**config.mk**
```make
export PLATFORM = asap7
export DESIGN_NAME = tone_sequencer
export DESIGN_NICKNAME = d
export VERILOG_FILES = /design/src/rtl/tone_sequencer.sv
export SDC_FILE = /design/constraint.sdc
export NUM_CORES = 1
export LEC_CHECK = 0
export BUFFER_PORTS_ARGS = -buffer_cell BUFx4_ASAP7_75t_R
export CORE_MARGIN = 1
export CORE_UTILIZATION = 45
export CORNER = TC
export CTS_CLUSTER_DIAMETER = 10
export DETAILED_ROUTE_END_ITERATION = 10
export GPL_TIMING_DRIVEN = 0
export MAX_ROUTING_LAYER = M5
export SYNTH_ARGS = -nofsm -noshare
export SYNTH_HDL_FRONTEND = slang
export SYNTH_SLANG_ARGS = --single-unit
```
**constraint.sdc**
```tcl
# times in ps, capacitances in fF
create_clock -name clk -period 690 [get_ports clk]
set_input_delay 138 -clock clk [delete_from_list [all_inputs] [get_ports clk]]
set_output_delay 138 -clock clk [all_outputs]
set_load 5 [all_outputs]
```
**src/rtl/tone_sequencer.sv**
```systemverilog
// Purpose: Simon tone sequencer; owns the one-hot led_color bus, plays stored patterns, echoes button presses.
// Latency: start -> first tone on the 3rd clock after start is sampled; button press -> tone on the next clock.
// Backpressure: none; a held button does not retrigger until released, and start is ignored outside IDLE.
module tone_sequencer #(
  parameter int TONE_CYCLES = 12_500_000,
  parameter int GAP_CYCLES  = 5_000_000,
  parameter int MAX_LEN     = 32,
  localparam int ADDR_W     = $clog2(MAX_LEN)
) (
  input  logic              clk,
  input  logic              rst,
  input  logic              start,
  input  logic              abort,
  input  logic [ADDR_W:0]   seq_len,
  output logic [ADDR_W-1:0] seq_addr,
  input  logic [1:0]        seq_data,
  input  logic [3:0]        btn,
  output logic [3:0]        led_color,
  output logic              busy,
  output logic              done,
  output logic              press_valid,
  output logic [1:0]        press_idx
);

  localparam int MAX_CYC = (TONE_CYCLES > GAP_CYCLES) ? TONE_CYCLES : GAP_CYCLES;
  localparam int CNT_W   = $clog2(MAX_CYC + 1);

  localparam logic [CNT_W-1:0]  TONE_LAST = CNT_W'(TONE_CYCLES - 1);
  localparam logic [CNT_W-1:0]  GAP_LAST  = CNT_W'(GAP_CYCLES - 1);
  localparam logic [CNT_W-1:0]  CNT_ONE   = CNT_W'(1);
  localparam logic [ADDR_W:0]   IDX_ONE   = (ADDR_W + 1)'(1);
  localparam logic [ADDR_W:0]   LEN_MAX   = (ADDR_W + 1)'(MAX_LEN);

  typedef enum logic [2:0] {
    S_IDLE,
    S_FETCH,
    S_LOAD,
    S_TONE,
    S_GAP,
    S_DONE,
    S_ECHO,
    S_RELEASE
  } state_t;

  state_t           state;
  logic [CNT_W-1:0] cnt;
  logic [ADDR_W:0]  idx;
  logic [ADDR_W:0]  len;
  logic [ADDR_W:0]  idx_nxt;
  logic [ADDR_W:0]  len_clamp;

  // Red has the highest priority when several buttons are down at once.
  function automatic logic [1:0] low_idx(input logic [3:0] b);
    logic [1:0] r;
    r = 2'd3;
    if (b[2]) r = 2'd2;
    if (b[1]) r = 2'd1;
    if (b[0]) r = 2'd0;
    return r;
  endfunction

  assign idx_nxt   = idx + IDX_ONE;
  assign len_clamp = (seq_len > LEN_MAX) ? LEN_MAX : seq_len;

  // Single sequencer FSM; every output is a register updated alongside the state.
  always_ff @(posedge clk or negedge rst) begin
    if (!rst) begin
      state       <= S_IDLE;
      led_color   <= '0;
      seq_addr    <= '0;
      busy        <= 1'b0;
      done        <= 1'b0;
      press_valid <= 1'b0;
      press_idx   <= '0;
      cnt         <= '0;
      idx         <= '0;
      len         <= '0;
    end else begin
      done        <= 1'b0;
      press_valid <= 1'b0;
      if (abort && state != S_IDLE) begin
        // Cancel wins over every other transition and never produces a done pulse.
        state     <= S_IDLE;
        led_color <= '0;
        busy      <= 1'b0;
        cnt       <= '0;
      end else begin
        case (state)
          S_IDLE: begin
            if (start && !abort) begin
              len  <= len_clamp;
              idx  <= '0;
              cnt  <= '0;
              busy <= 1'b1;
              if (len_clamp == '0) begin
                state <= S_DONE;
                done  <= 1'b1;
              end else begin
                state    <= S_FETCH;
                seq_addr <= '0;
              end
            end else if (!start && btn != 4'b0000) begin
              // Playback outranks echo: a same-cycle start suppresses the press.
              state       <= S_ECHO;
              press_valid <= 1'b1;
              press_idx   <= low_idx(btn);
              led_color   <= 4'b0001 << low_idx(btn);
              busy        <= 1'b1;
              cnt         <= '0;
            end
          end
          S_FETCH: begin
            // RAM samples seq_addr on this edge; data is ready for LOAD.
            state <= S_LOAD;
          end
          S_LOAD: begin
            state     <= S_TONE;
            led_color <= 4'b0001 << seq_data;
            cnt       <= '0;
          end
          S_TONE: begin
            if (cnt == TONE_LAST) begin
              state     <= S_GAP;
              led_color <= '0;
              cnt       <= '0;
            end else begin
              cnt <= cnt + CNT_ONE;
            end
          end
          S_GAP: begin
            if (cnt == GAP_LAST) begin
              cnt <= '0;
              if (idx_nxt == len) begin
                state <= S_DONE;
                done  <= 1'b1;
              end else begin
                idx      <= idx_nxt;
                seq_addr <= idx_nxt[ADDR_W-1:0];
                state    <= S_FETCH;
              end
            end else begin
              cnt <= cnt + CNT_ONE;
            end
          end
          S_DONE: begin
            state <= S_IDLE;
            busy  <= 1'b0;
          end
          S_ECHO: begin
            if (cnt == TONE_LAST) begin
              state     <= S_RELEASE;
              led_color <= '0;
              cnt       <= '0;
            end else begin
              cnt <= cnt + CNT_ONE;
            end
          end
          S_RELEASE: begin
            // Hold here until every button is up so a held button cannot retrigger.
            if (btn == 4'b0000) begin
              state <= S_IDLE;
              busy  <= 1'b0;
            end
          end
          default: begin
            state     <= S_IDLE;
            led_color <= '0;
            busy      <= 1'b0;
          end
        endcase
      end
    end
  end

endmodule
```
; Yosys cells after proc, flatten, opt, wreduce, memory -nomap -nowiden
; Index checks and enable logic that the tools add are counted.
[totals]
reg_bits = 53
in_bits = 16
output_inout_bits = 14
[classes]
addsub = 2
order_cmp = 1
eq_ne = 22
n_shift = 2
n_mux = 53
n_bitwise = 2
reduce_logical = 23
[ops]
columns = cell, count
row1 = 24-bit two-way mux, 5
row2 = 24-bit case mux with 4 select lines, 1
row3 = 3-bit two-way mux, 9
row4 = 24-bit by 1-bit adder with 24-bit output (second input constant), 1
row5 = 24-bit by 23-bit == test with 1-bit output (second input constant), 1
row6 = 24-bit == test (second input constant), 1
row7 = 6-bit two-way mux, 4
row8 = 3-bit case mux with 8 select lines, 1
row9 = 5-bit two-way mux, 4
row10 = 3-bit != test (second input constant), 6
row11 = 4-bit two-way mux, 4
row12 = 1-bit two-way mux, 14
row13 = 3-bit == test (second input constant), 4
row14 = 2-bit two-way mux, 6
row15 = 4-bit case mux with 3 select lines, 1
row16 = 6-bit case mux with 2 select lines, 1
row17 = 4-bit nonzero test, 3
row18 = 5-bit case mux with 2 select lines, 1
row19 = 5-bit AND reduction, 2
row20 = 2-bit != test (second input constant), 4
row21 = 4-bit AND reduction, 2
row22 = 1-bit by 2-bit left shift with 4-bit output (first input constant), 2
row23 = 6-bit by 1-bit adder with 6-bit output (second input constant), 1
row24 = 3-bit by 2-bit == test with 1-bit output (second input constant), 2
row25 = other kinds (20), 25

; Depth between registers and ports, before layout
; Gate-level depths: netlist (run 1).
[depth]
depth_word = 12
mapped_depth = 8
mapped_depth_nobuf = 6

; Least setup slack after synthesis (run 1)
; OpenSTA, ideal clock, no wires.
[synth_timing]
path_type = input to register
from = input abort
to = register cnt[12]
t_arrival_ps = 382.0
slack_ps = 289.3
cell_stages = 8
path_buffers = 2
path_cell_list = BUFx3 NAND2x1 AOI21x1 OR5x1 BUFx2 OR4x1 XOR2x2 AND2x2
[synth_via]
elab_chain_cells = 5
elab_cells_between_ends = 9
[synth_lines]
columns = element, line
row1 = from (decl), 13  ; input logic abort,
row2 = 1-bit logical NOT, 90  ; if (start && !abort) begin
row3 = 1-bit logical AND, 90
row4 = 24-bit two-way mux, 90
row5 = 24-bit case mux with 4 select lines, 88  ; case (state)
row6 = 24-bit two-way mux, 81  ; if (abort && state != S_IDLE) begin
row7 = to (signal assigned), 127  ; cnt <= cnt + CNT_ONE;
row8 = to (signal assigned), 142  ; cnt <= cnt + CNT_ONE;
row9 = to (signal assigned), 155  ; cnt <= cnt + CNT_ONE;
row10 = to (decl), 46  ; logic [CNT_W-1:0] cnt;
; Parallel ways exist; a longest one is shown, timed or not.
; A chain may end at the register's enable or synchronous reset.

; Worst setup path after layout (run 1)
; Ends and elaborated chain as after synthesis.

==> results of run 1 <==
==> power groups by stage <==
stage          logic [W]  registers (W)  clock network, W
2_1_floorplan   0.000188       0.000122                 0
3_3_place_gp    0.000226       0.000124                 0
3_5_place_dp    0.000226       0.000124                 0
4_1_cts         0.000227       0.000121         0.0000448
5_1_grt         0.000238       0.000123         0.0000477
6_report        0.000226       0.000121         0.0000437
==> metrics by stage <==
step | hold slack, ps | std cells | instance area, µm² | total power (W)
final | 55.2 | 512 | 56.4 | 0.000391
after global placement | 58.4 | 504 | 55.7 | 0.000350
after global routing | 56.8 | 512 | 56.4 | 0.000408
after detailed placement | 58.4 | 504 | 55.7 | 0.000351
after CTS | 55.9 | 512 | 56.4 | 0.000393
after floorplan | 56.1 | 399 | 50.5 | 0.000310
==> final cells by class <==
cell class,count,area share
Clock inverter,1,0.00129
Sequential cell,53,0.356
Tie cell,53,0.0411
Timing Repair Buffer,29,0.0525
Multi-Input combinational cell,241,0.443
Buffer,15,0.0266
Inverter,37,0.0287
Clock buffer,7,0.0109
Tap cell,76,0.0393
==> sequential cells by signal, indices dropped and copies added (netlist names) <==
name	count
busy	1
cnt	24
done	1
idx	6
led_color	4
len	6
press_idx	2
press_valid	1
seq_addr	5
state	3
==> logic make-up (layout without fill, tap and decap cells) <==
| family | after synthesis | in the layout | synth area share |
|---|---|---|---|
| and+or+nand+nor | 148 | 148 | 0.284 |
| adders and majority gates | 1 | 1 | 0.00272 |
| DFF | 53 | 53 | 0.416 |
| buffers and inverters | 52 | 89 | 0.0647 |
| xor gates and xnor gates | 20 | 20 | 0.0665 |
| AOI/OAI and AO/OA | 72 | 72 | 0.164 |
| other | 1 | 53 | 0.000907 |
==> cells in the mapped netlist, types with 3 or more instances <==
master and instances:
BUFx2 7, OR2x2 14, OA21x2 11, AOI21x1 10
INVx1 37, NOR2x1 8, NAND2x1 21, BUFx6f 5
OR3x1 24, BUFx3 3, OA211x2 4, AND4x1 4
XNOR2x2 9, XOR2x2 11, DFFASRHQNx1 53, AND3x1 37
OR5x1 7, OR4x1 14, AO21x1 17, AND2x2 11
AO32x1 6, OAI21x1 19
==> worst paths after layout <==
path / endpoint / slack (ps) / cells past startpoint
worst min-delay path: seq_addr[0] / 55 / 1
max in group asynchronous: idx[5] / 557 / 1
min in group asynchronous: led_color[2] / 91 / 1
worst max register to register: cnt[12] / 325 / 7
worst min register to register: seq_addr[0] / 55 / 1
worst max-delay path: cnt[12] / 308 / 9
==> worst reg2reg max path, stage delays in order, from the launching register on <==
cell	delay (ps)
DFFASRHQNx1	81
INVx1	27
OA211x2	48
OR5x1	54
BUFx2	36
OR4x1	49
XOR2x2	37
AND2x2	19
==> per-layer routing <==
metal | track usage | vias to the layer above | wire length (µm)
M1 | - | 1333 | -
M2 | 0.159 | 1869 | 331
M3 | 0.154 | 134 | 452
M4 | 0.0172 | 31 | 46
M5 | 0.0208 | 0 | 28
M6 | - | 0 | 0
M7 | - | - | 0
==> metrics.md, run 1 <==
| Metric | Value |
|---|---|
| DR iter-0 viols | `58` |
| Leading cell types in the layout, fill and taps excluded | `DFFASRHQNx1 (53), TIEHIx1 (53), INVx1 (37), AND3x1 (37), BUFx4 (29)` |
| Via density | `6.58` |
| H-Tree Depth | `2` |
| Synth Warn # | `1` |
| Final-report max-slew violation count | `0` |
| Mapped Area | `48.2 µm²` |
| # Max-Cap Violations | `0` |
| Hold Path Class | `flip-flop to flip-flop` |
| Yosys reg bits | `53` |
| Crit. End Element | `flip-flop` |
| Post-CTS setup buffer count | `0` |
| Antenna diodes | `0` |
| Final hold vios | `0` |
| Sequential share of the synthesized area | `0.416` |
| Tmin final | `382 ps` |
| Skew-Pair Late Insertion Delay | `60 ps` |
| Num CTS Buffers | `5` |
| # rows | `38` |
| Starting Density | `0.456` |
| Root Driver | `BUFx2` |
| Die ar. | `153 µm²` |
| Die extent in y | `12.4 µm` |
| CTS tree | `done` |
| Top delay family on crit path | `simple AND/OR/NAND/NOR gates` |
| Hold Crit Start | `seq_addr[0]` |
| TNS Setup | `0 ps` |
| Critical Path Fanout Max | `10` |
| Final setup violation count | `0` |
| Post-Syn Instances | `347` |
| Slew HR | `0.583` |
| # DRC | `0` |
| Worst vdd ir | `2580 µV` |
| Core footprint | `106 µm²` |
| Async SR Flop Fraction | `1.00` |
| CP peak stage delay | `55 ps` |
| Data required, critical path | `735 ps` |
| Via count | `3367` |
| Resized cells post-CTS | `0` |
| Top post-synthesis cells by area | `DFFASRHQNx1 (42%), AND3x1 (6.7%), OAI21x1 (4.6%)` |
| Placer Congestion | `0.588` |
| 1st-pass router iterations | `4` |
| Register area | `20.1 µm²` |
| IO Pins | `30` |
| Cell variety after synth | `33` |
| Vias in the first global route | `3130` |
| CP arrival | `427 ps` |
| Clock Pin Slew Worst Setup and Hold Paths | `45 ps` |
| Area Overhead vs Synth | `16.9%` |
| First-pass GRT wire length | `1450 µm` |
| Total Nets Final | `451` |
| Buffers & Inverters on Critical Path | `3` |
| Final HPWL DP | `650 µm` |
| Critical R2R Launch | `state[0]` |
| Final ANT Viol Nets | `0` |
| Switching power | `0.000167 W` |
| Critical path's slowest cell | `OR5x1` |
| Run status | `complete, no violations` |
| Tcrit/Tclk final | `0.553` |
| Hold buffers post-CTS | `0` |
| RSZ-0062 raised after global routing | `no` |
| Post-Syn Area per Cell | `0.139 µm²` |
| WL final | `858 µm` |
| Fin worst setup slack | `308 ps` |
| Sequential share of power | `0.310` |
| Top_reg_cell synth | `DFFASRHQNx1` |
| Critical path class | `input pin to flip-flop` |
| Crit path from | `abort` |
| GRT overflow | `0` |
| Largest net degree at the start of global routing | `54` |
| DR WL/cell | `1.68 µm` |
| Startpoint types | `input pin` |
| Clock Skew | `6.88 ps` |
| GRT Total Usage | `0.0942` |
| Logic pwr share | `0.578` |
| Clock network power share | `0.112` |
| Synth top area share | `0.416` |
| PwrDens | `6930 mW/mm²` |
| Pre-CTS setup slack | `246 ps` |
| CTS Sinks | `53` |
| Port Buf Inserts | `29` |
| Area leader, netlist | `DFFASRHQNx1` |
| Critical path cell sequence | `BUFx4, BUFx3, NAND2x1, AOI21x1, OR5x1, BUFx2, OR4x1, XOR2x2, AND2x2` |
| Internal Power | `0.000224 W` |
| Multi-input gate area | `25.0 µm²` |
| Slew @ Worst Pin | `133 ps` |
| Leakage | `40.3 nW` |
| Sw Share | `0.427` |
| Share of cells above drive strength 1 | `0.268` |
| Filler cell count | `577` |
| Fmax | `2620 MHz` |
| Die X-Extent | `12.4 µm` |
| Final core utilization | `0.533` |
| CTS Buffer Depth | `2` |
(Power assumes the default switching activity.)
==> inputs of run 2 (changes only) <==
==> constraint.sdc (replaced) <==
# times in ps, capacitances in fF
create_clock -name clk -period 360 [get_ports clk]
set_input_delay 72 -clock clk [delete_from_list [all_inputs] [get_ports clk]]
set_output_delay 72 -clock clk [all_outputs]
set_load 5 [all_outputs]
==> run 2 against run 1 <==
Routed wire length up 1.3%. Cell area up 1.8%. Global-route usage about the same. Final cell count up 1.8%. Critical path depth down 2. Critical endpoint unchanged.
==> metrics.md, run 2 (same netlist as run 1, synthesis figures left out) <==
| Metric | Value |
|---|---|
| Run status | `complete, no violations` |
| # Max-Cap Violations | `0 (unchanged)` |
| Top sig layer | `M5` |
| Switching power | `0.000324 W (+94%)` |
| Clock Pin Slew Worst Setup and Hold Paths | `49 ps (+4 ps)` |
| Area Overhead vs Synth | `18.9%` |
| Clock Skew | `6.62 ps (-0.253 ps)` |
| DP Area | `55.7 µm² (unchanged)` |
| Final core utilization | `0.542 (+0.00951)` |
| Die X-Extent | `12.4 µm (unchanged)` |
| R2R Path End | `cnt[12]` |
| Post-route cell area | `57.4 µm² (+1.8%)` |
| Data required, critical path | `406 ps (-329 ps)` |
| GRT overflow | `0 (unchanged)` |
| Crit path from | `state[2]` |
| Sequential share of power | `0.305 (-0.005)` |
| Placer Congestion | `0.588 (unchanged)` |
| Num CTS Buffers | `5 (unchanged)` |
| Leading cell types in the layout, fill and taps excluded | `DFFASRHQNx1 (53), TIEHIx1 (53), AND3x1 (37), INVx1 (36), BUFx4 (29)` |
| CTS Buffer Depth | `2 (unchanged)` |
| # DRC | `0 (unchanged)` |
| First-pass GRT wire length | `1460 µm (about the same)` |
| Fmax | `2860 MHz` |
| Final hold vios | `0 (unchanged)` |
| Sw Share | `0.426 (-0.00127)` |
| PwrDens | `13300 mW/mm² (+91%)` |
| CP arrival | `396 ps (-31 ps)` |
| Startpoint types | `flip-flop` |
| CTS Sinks | `53 (unchanged)` |
| Final ANT Viol Nets | `0 (unchanged)` |
| Via count | `3406 (+1.2%)` |
| Top delay family on crit path | `simple AND/OR/NAND/NOR gates` |
| M2 wire length | `336 µm (+1.5%)` |
| Crit. End Element | `flip-flop` |
| Die ar. | `153 µm² (unchanged)` |
| Worst R2R Path Depth | `7 (unchanged)` |
| Starting Density | `0.456 (unchanged)` |
| Final-report max-slew violation count | `0 (unchanged)` |
| Leakage | `42.2 nW (+4.7%)` |
| Critical path's slowest cell | `DFFASRHQNx1` |
| Tmin final | `350 ps` |
| GRT Total Usage | `0.0943 (about the same)` |
| Logic pwr share | `0.585 (+0.007)` |
| Critical path cell sequence | `INVx2, OA211x2, OR5x1, BUFx6f, OR4x1, XOR2x2, AND2x2` |
| CTS tree | `done` |
| Total Nets Final | `460 (+2.0%)` |
| Top reg by flops | `cnt` |
| Max reg flops | `24 (unchanged)` |
| WL final | `869 µm (+1.3%)` |
| H-Tree Depth | `2 (unchanged)` |
| R2r setup slk | `10 ps (-315 ps)` |
| DR WL M4 | `47 µm (+2.2%)` |
| Critical path class | `flip-flop to flip-flop` |
| Hold Path Class | `input pin to asynchronous set/reset pin` |
| Largest registers | `cnt (24), idx (6), len (6)` |
| Skew-Pair Late Insertion Delay | `60 ps (about the same)` |
| Critical R2R Launch | `state[2]` |
| IO Pins | `30 (unchanged)` |
| # rows | `38 (unchanged)` |
| DR WL/cell | `1.67 µm (-0.47%)` |
| Largest net degree at the start of global routing | `54 (unchanged)` |
| Final setup violation count | `0 (unchanged)` |
| Tcrit/Tclk final | `0.972` |
| Buffers & Inverters on Critical Path | `2 (-1)` |
| Vias in the first global route | `3136 (+0.19%)` |
| Slew @ Worst Pin | `133 ps (-0.573 ps)` |
| Worst vdd ir | `4950 µV (+92%)` |
| RSZ-0062 raised after global routing | `no` |
| DR iter-0 viols | `59 (+1.7%)` |
| Internal Power | `0.000437 W (+95%)` |
| Antenna diodes | `0 (unchanged)` |
| 1st-pass router iterations | `4 (unchanged)` |
| M3 routed WL | `457 µm (+1.1%)` |
| Via density | `6.54 (-0.59%)` |
| Total power | `0.000761 W (+95%)` |
| Die extent in y | `12.4 µm (unchanged)` |
| Critical Path Fanout Max | `10 (unchanged)` |
| Clock network power share | `0.110 (-0.002)` |
| Slew HR | `0.585 (+0.00179)` |
| Port Buf Inserts | `29 (unchanged)` |
| CP peak stage delay | `89 ps (+34 ps)` |
| Share of cells above drive strength 1 | `0.288 (+0.0193)` |
| Final HPWL DP | `650 µm (unchanged)` |
| Root Driver | `BUFx2` |
| Core footprint | `106 µm² (unchanged)` |
==> run 2: through the flow <==
stage,hold WS [ps],cells,TNS [ps],worst slack [ps]
after detailed placement,58.4,504,-59.9,-18.1
final,25.5,521,0,9.96
after global routing,24.2,521,0,1.32
after CTS,27.2,513,0,1.27
after global placement,58.4,504,-56.9,-20.1
after floorplan,50.8,399,0,24.1
==> run 2: area by class of cell <==
class | instances | area, µm²
sequential | 53 | 20.1
multi-input combinational | 241 | 25.1
tap | 76 | 2.22
buffer | 15 | 1.57
clock buffer | 7 | 0.612
inverter | 37 | 1.63
timing repair buffer | 38 | 3.75
clock inverter | 1 | 0.0729
tie | 53 | 2.32
fill | 582 | 48.4
==> run 2: power groups by stage <==
stage,Sequential [W],Combinational (W),Clock [W]
6_report,0.000232,0.000446,0.0000834
5_1_grt,0.000236,0.000468,0.0000915
4_1_cts,0.000232,0.000438,0.0000858
3_5_place_dp,0.000238,0.000434,0
3_3_place_gp,0.000237,0.000434,0
2_1_floorplan,0.000233,0.000360,0
==> run 2: per-layer routing <==
layer | GRT usage | vias up
M2 | 0.158 | 1895
M1 | - | 1351
M4 | 0.0172 | 30
M5 | 0.0208 | 0
M7 | - | -
M6 | - | 0
M3 | 0.155 | 130
==> run 2: how the worst max path moves through the flow <==
| stage | depth (start not counted) | to |
|---|---|---|
| after floorplan | 7 | cnt[12] |
| after global placement | 9 | cnt[12] |
| after detailed placement | 9 | cnt[12] |
| after CTS | 8 | cnt[12] |
| after global routing | 7 | cnt[18] |
| final | 7 | cnt[12] |
==> run 2: worst register-to-register path, delay by kind of cell (launching register included) <==
family / cells / stage delay [ps]
AND/OR/NAND/NOR: 3 / 122
AO/OA/AOI/OAI: 1 / 41
XOR/XNOR: 1 / 37
buffers and inverters: 2 / 47
flip-flops: 1 / 89
==> run 2: what timing repair did <==
item,CTS,global route
hold buffers,0,0
gates cloned,0,0
hold endpoints to repair,0,0
pin swaps,0,1
setup endpoints to repair,1,16
setup buffers,1,8
resized for setup,0,4
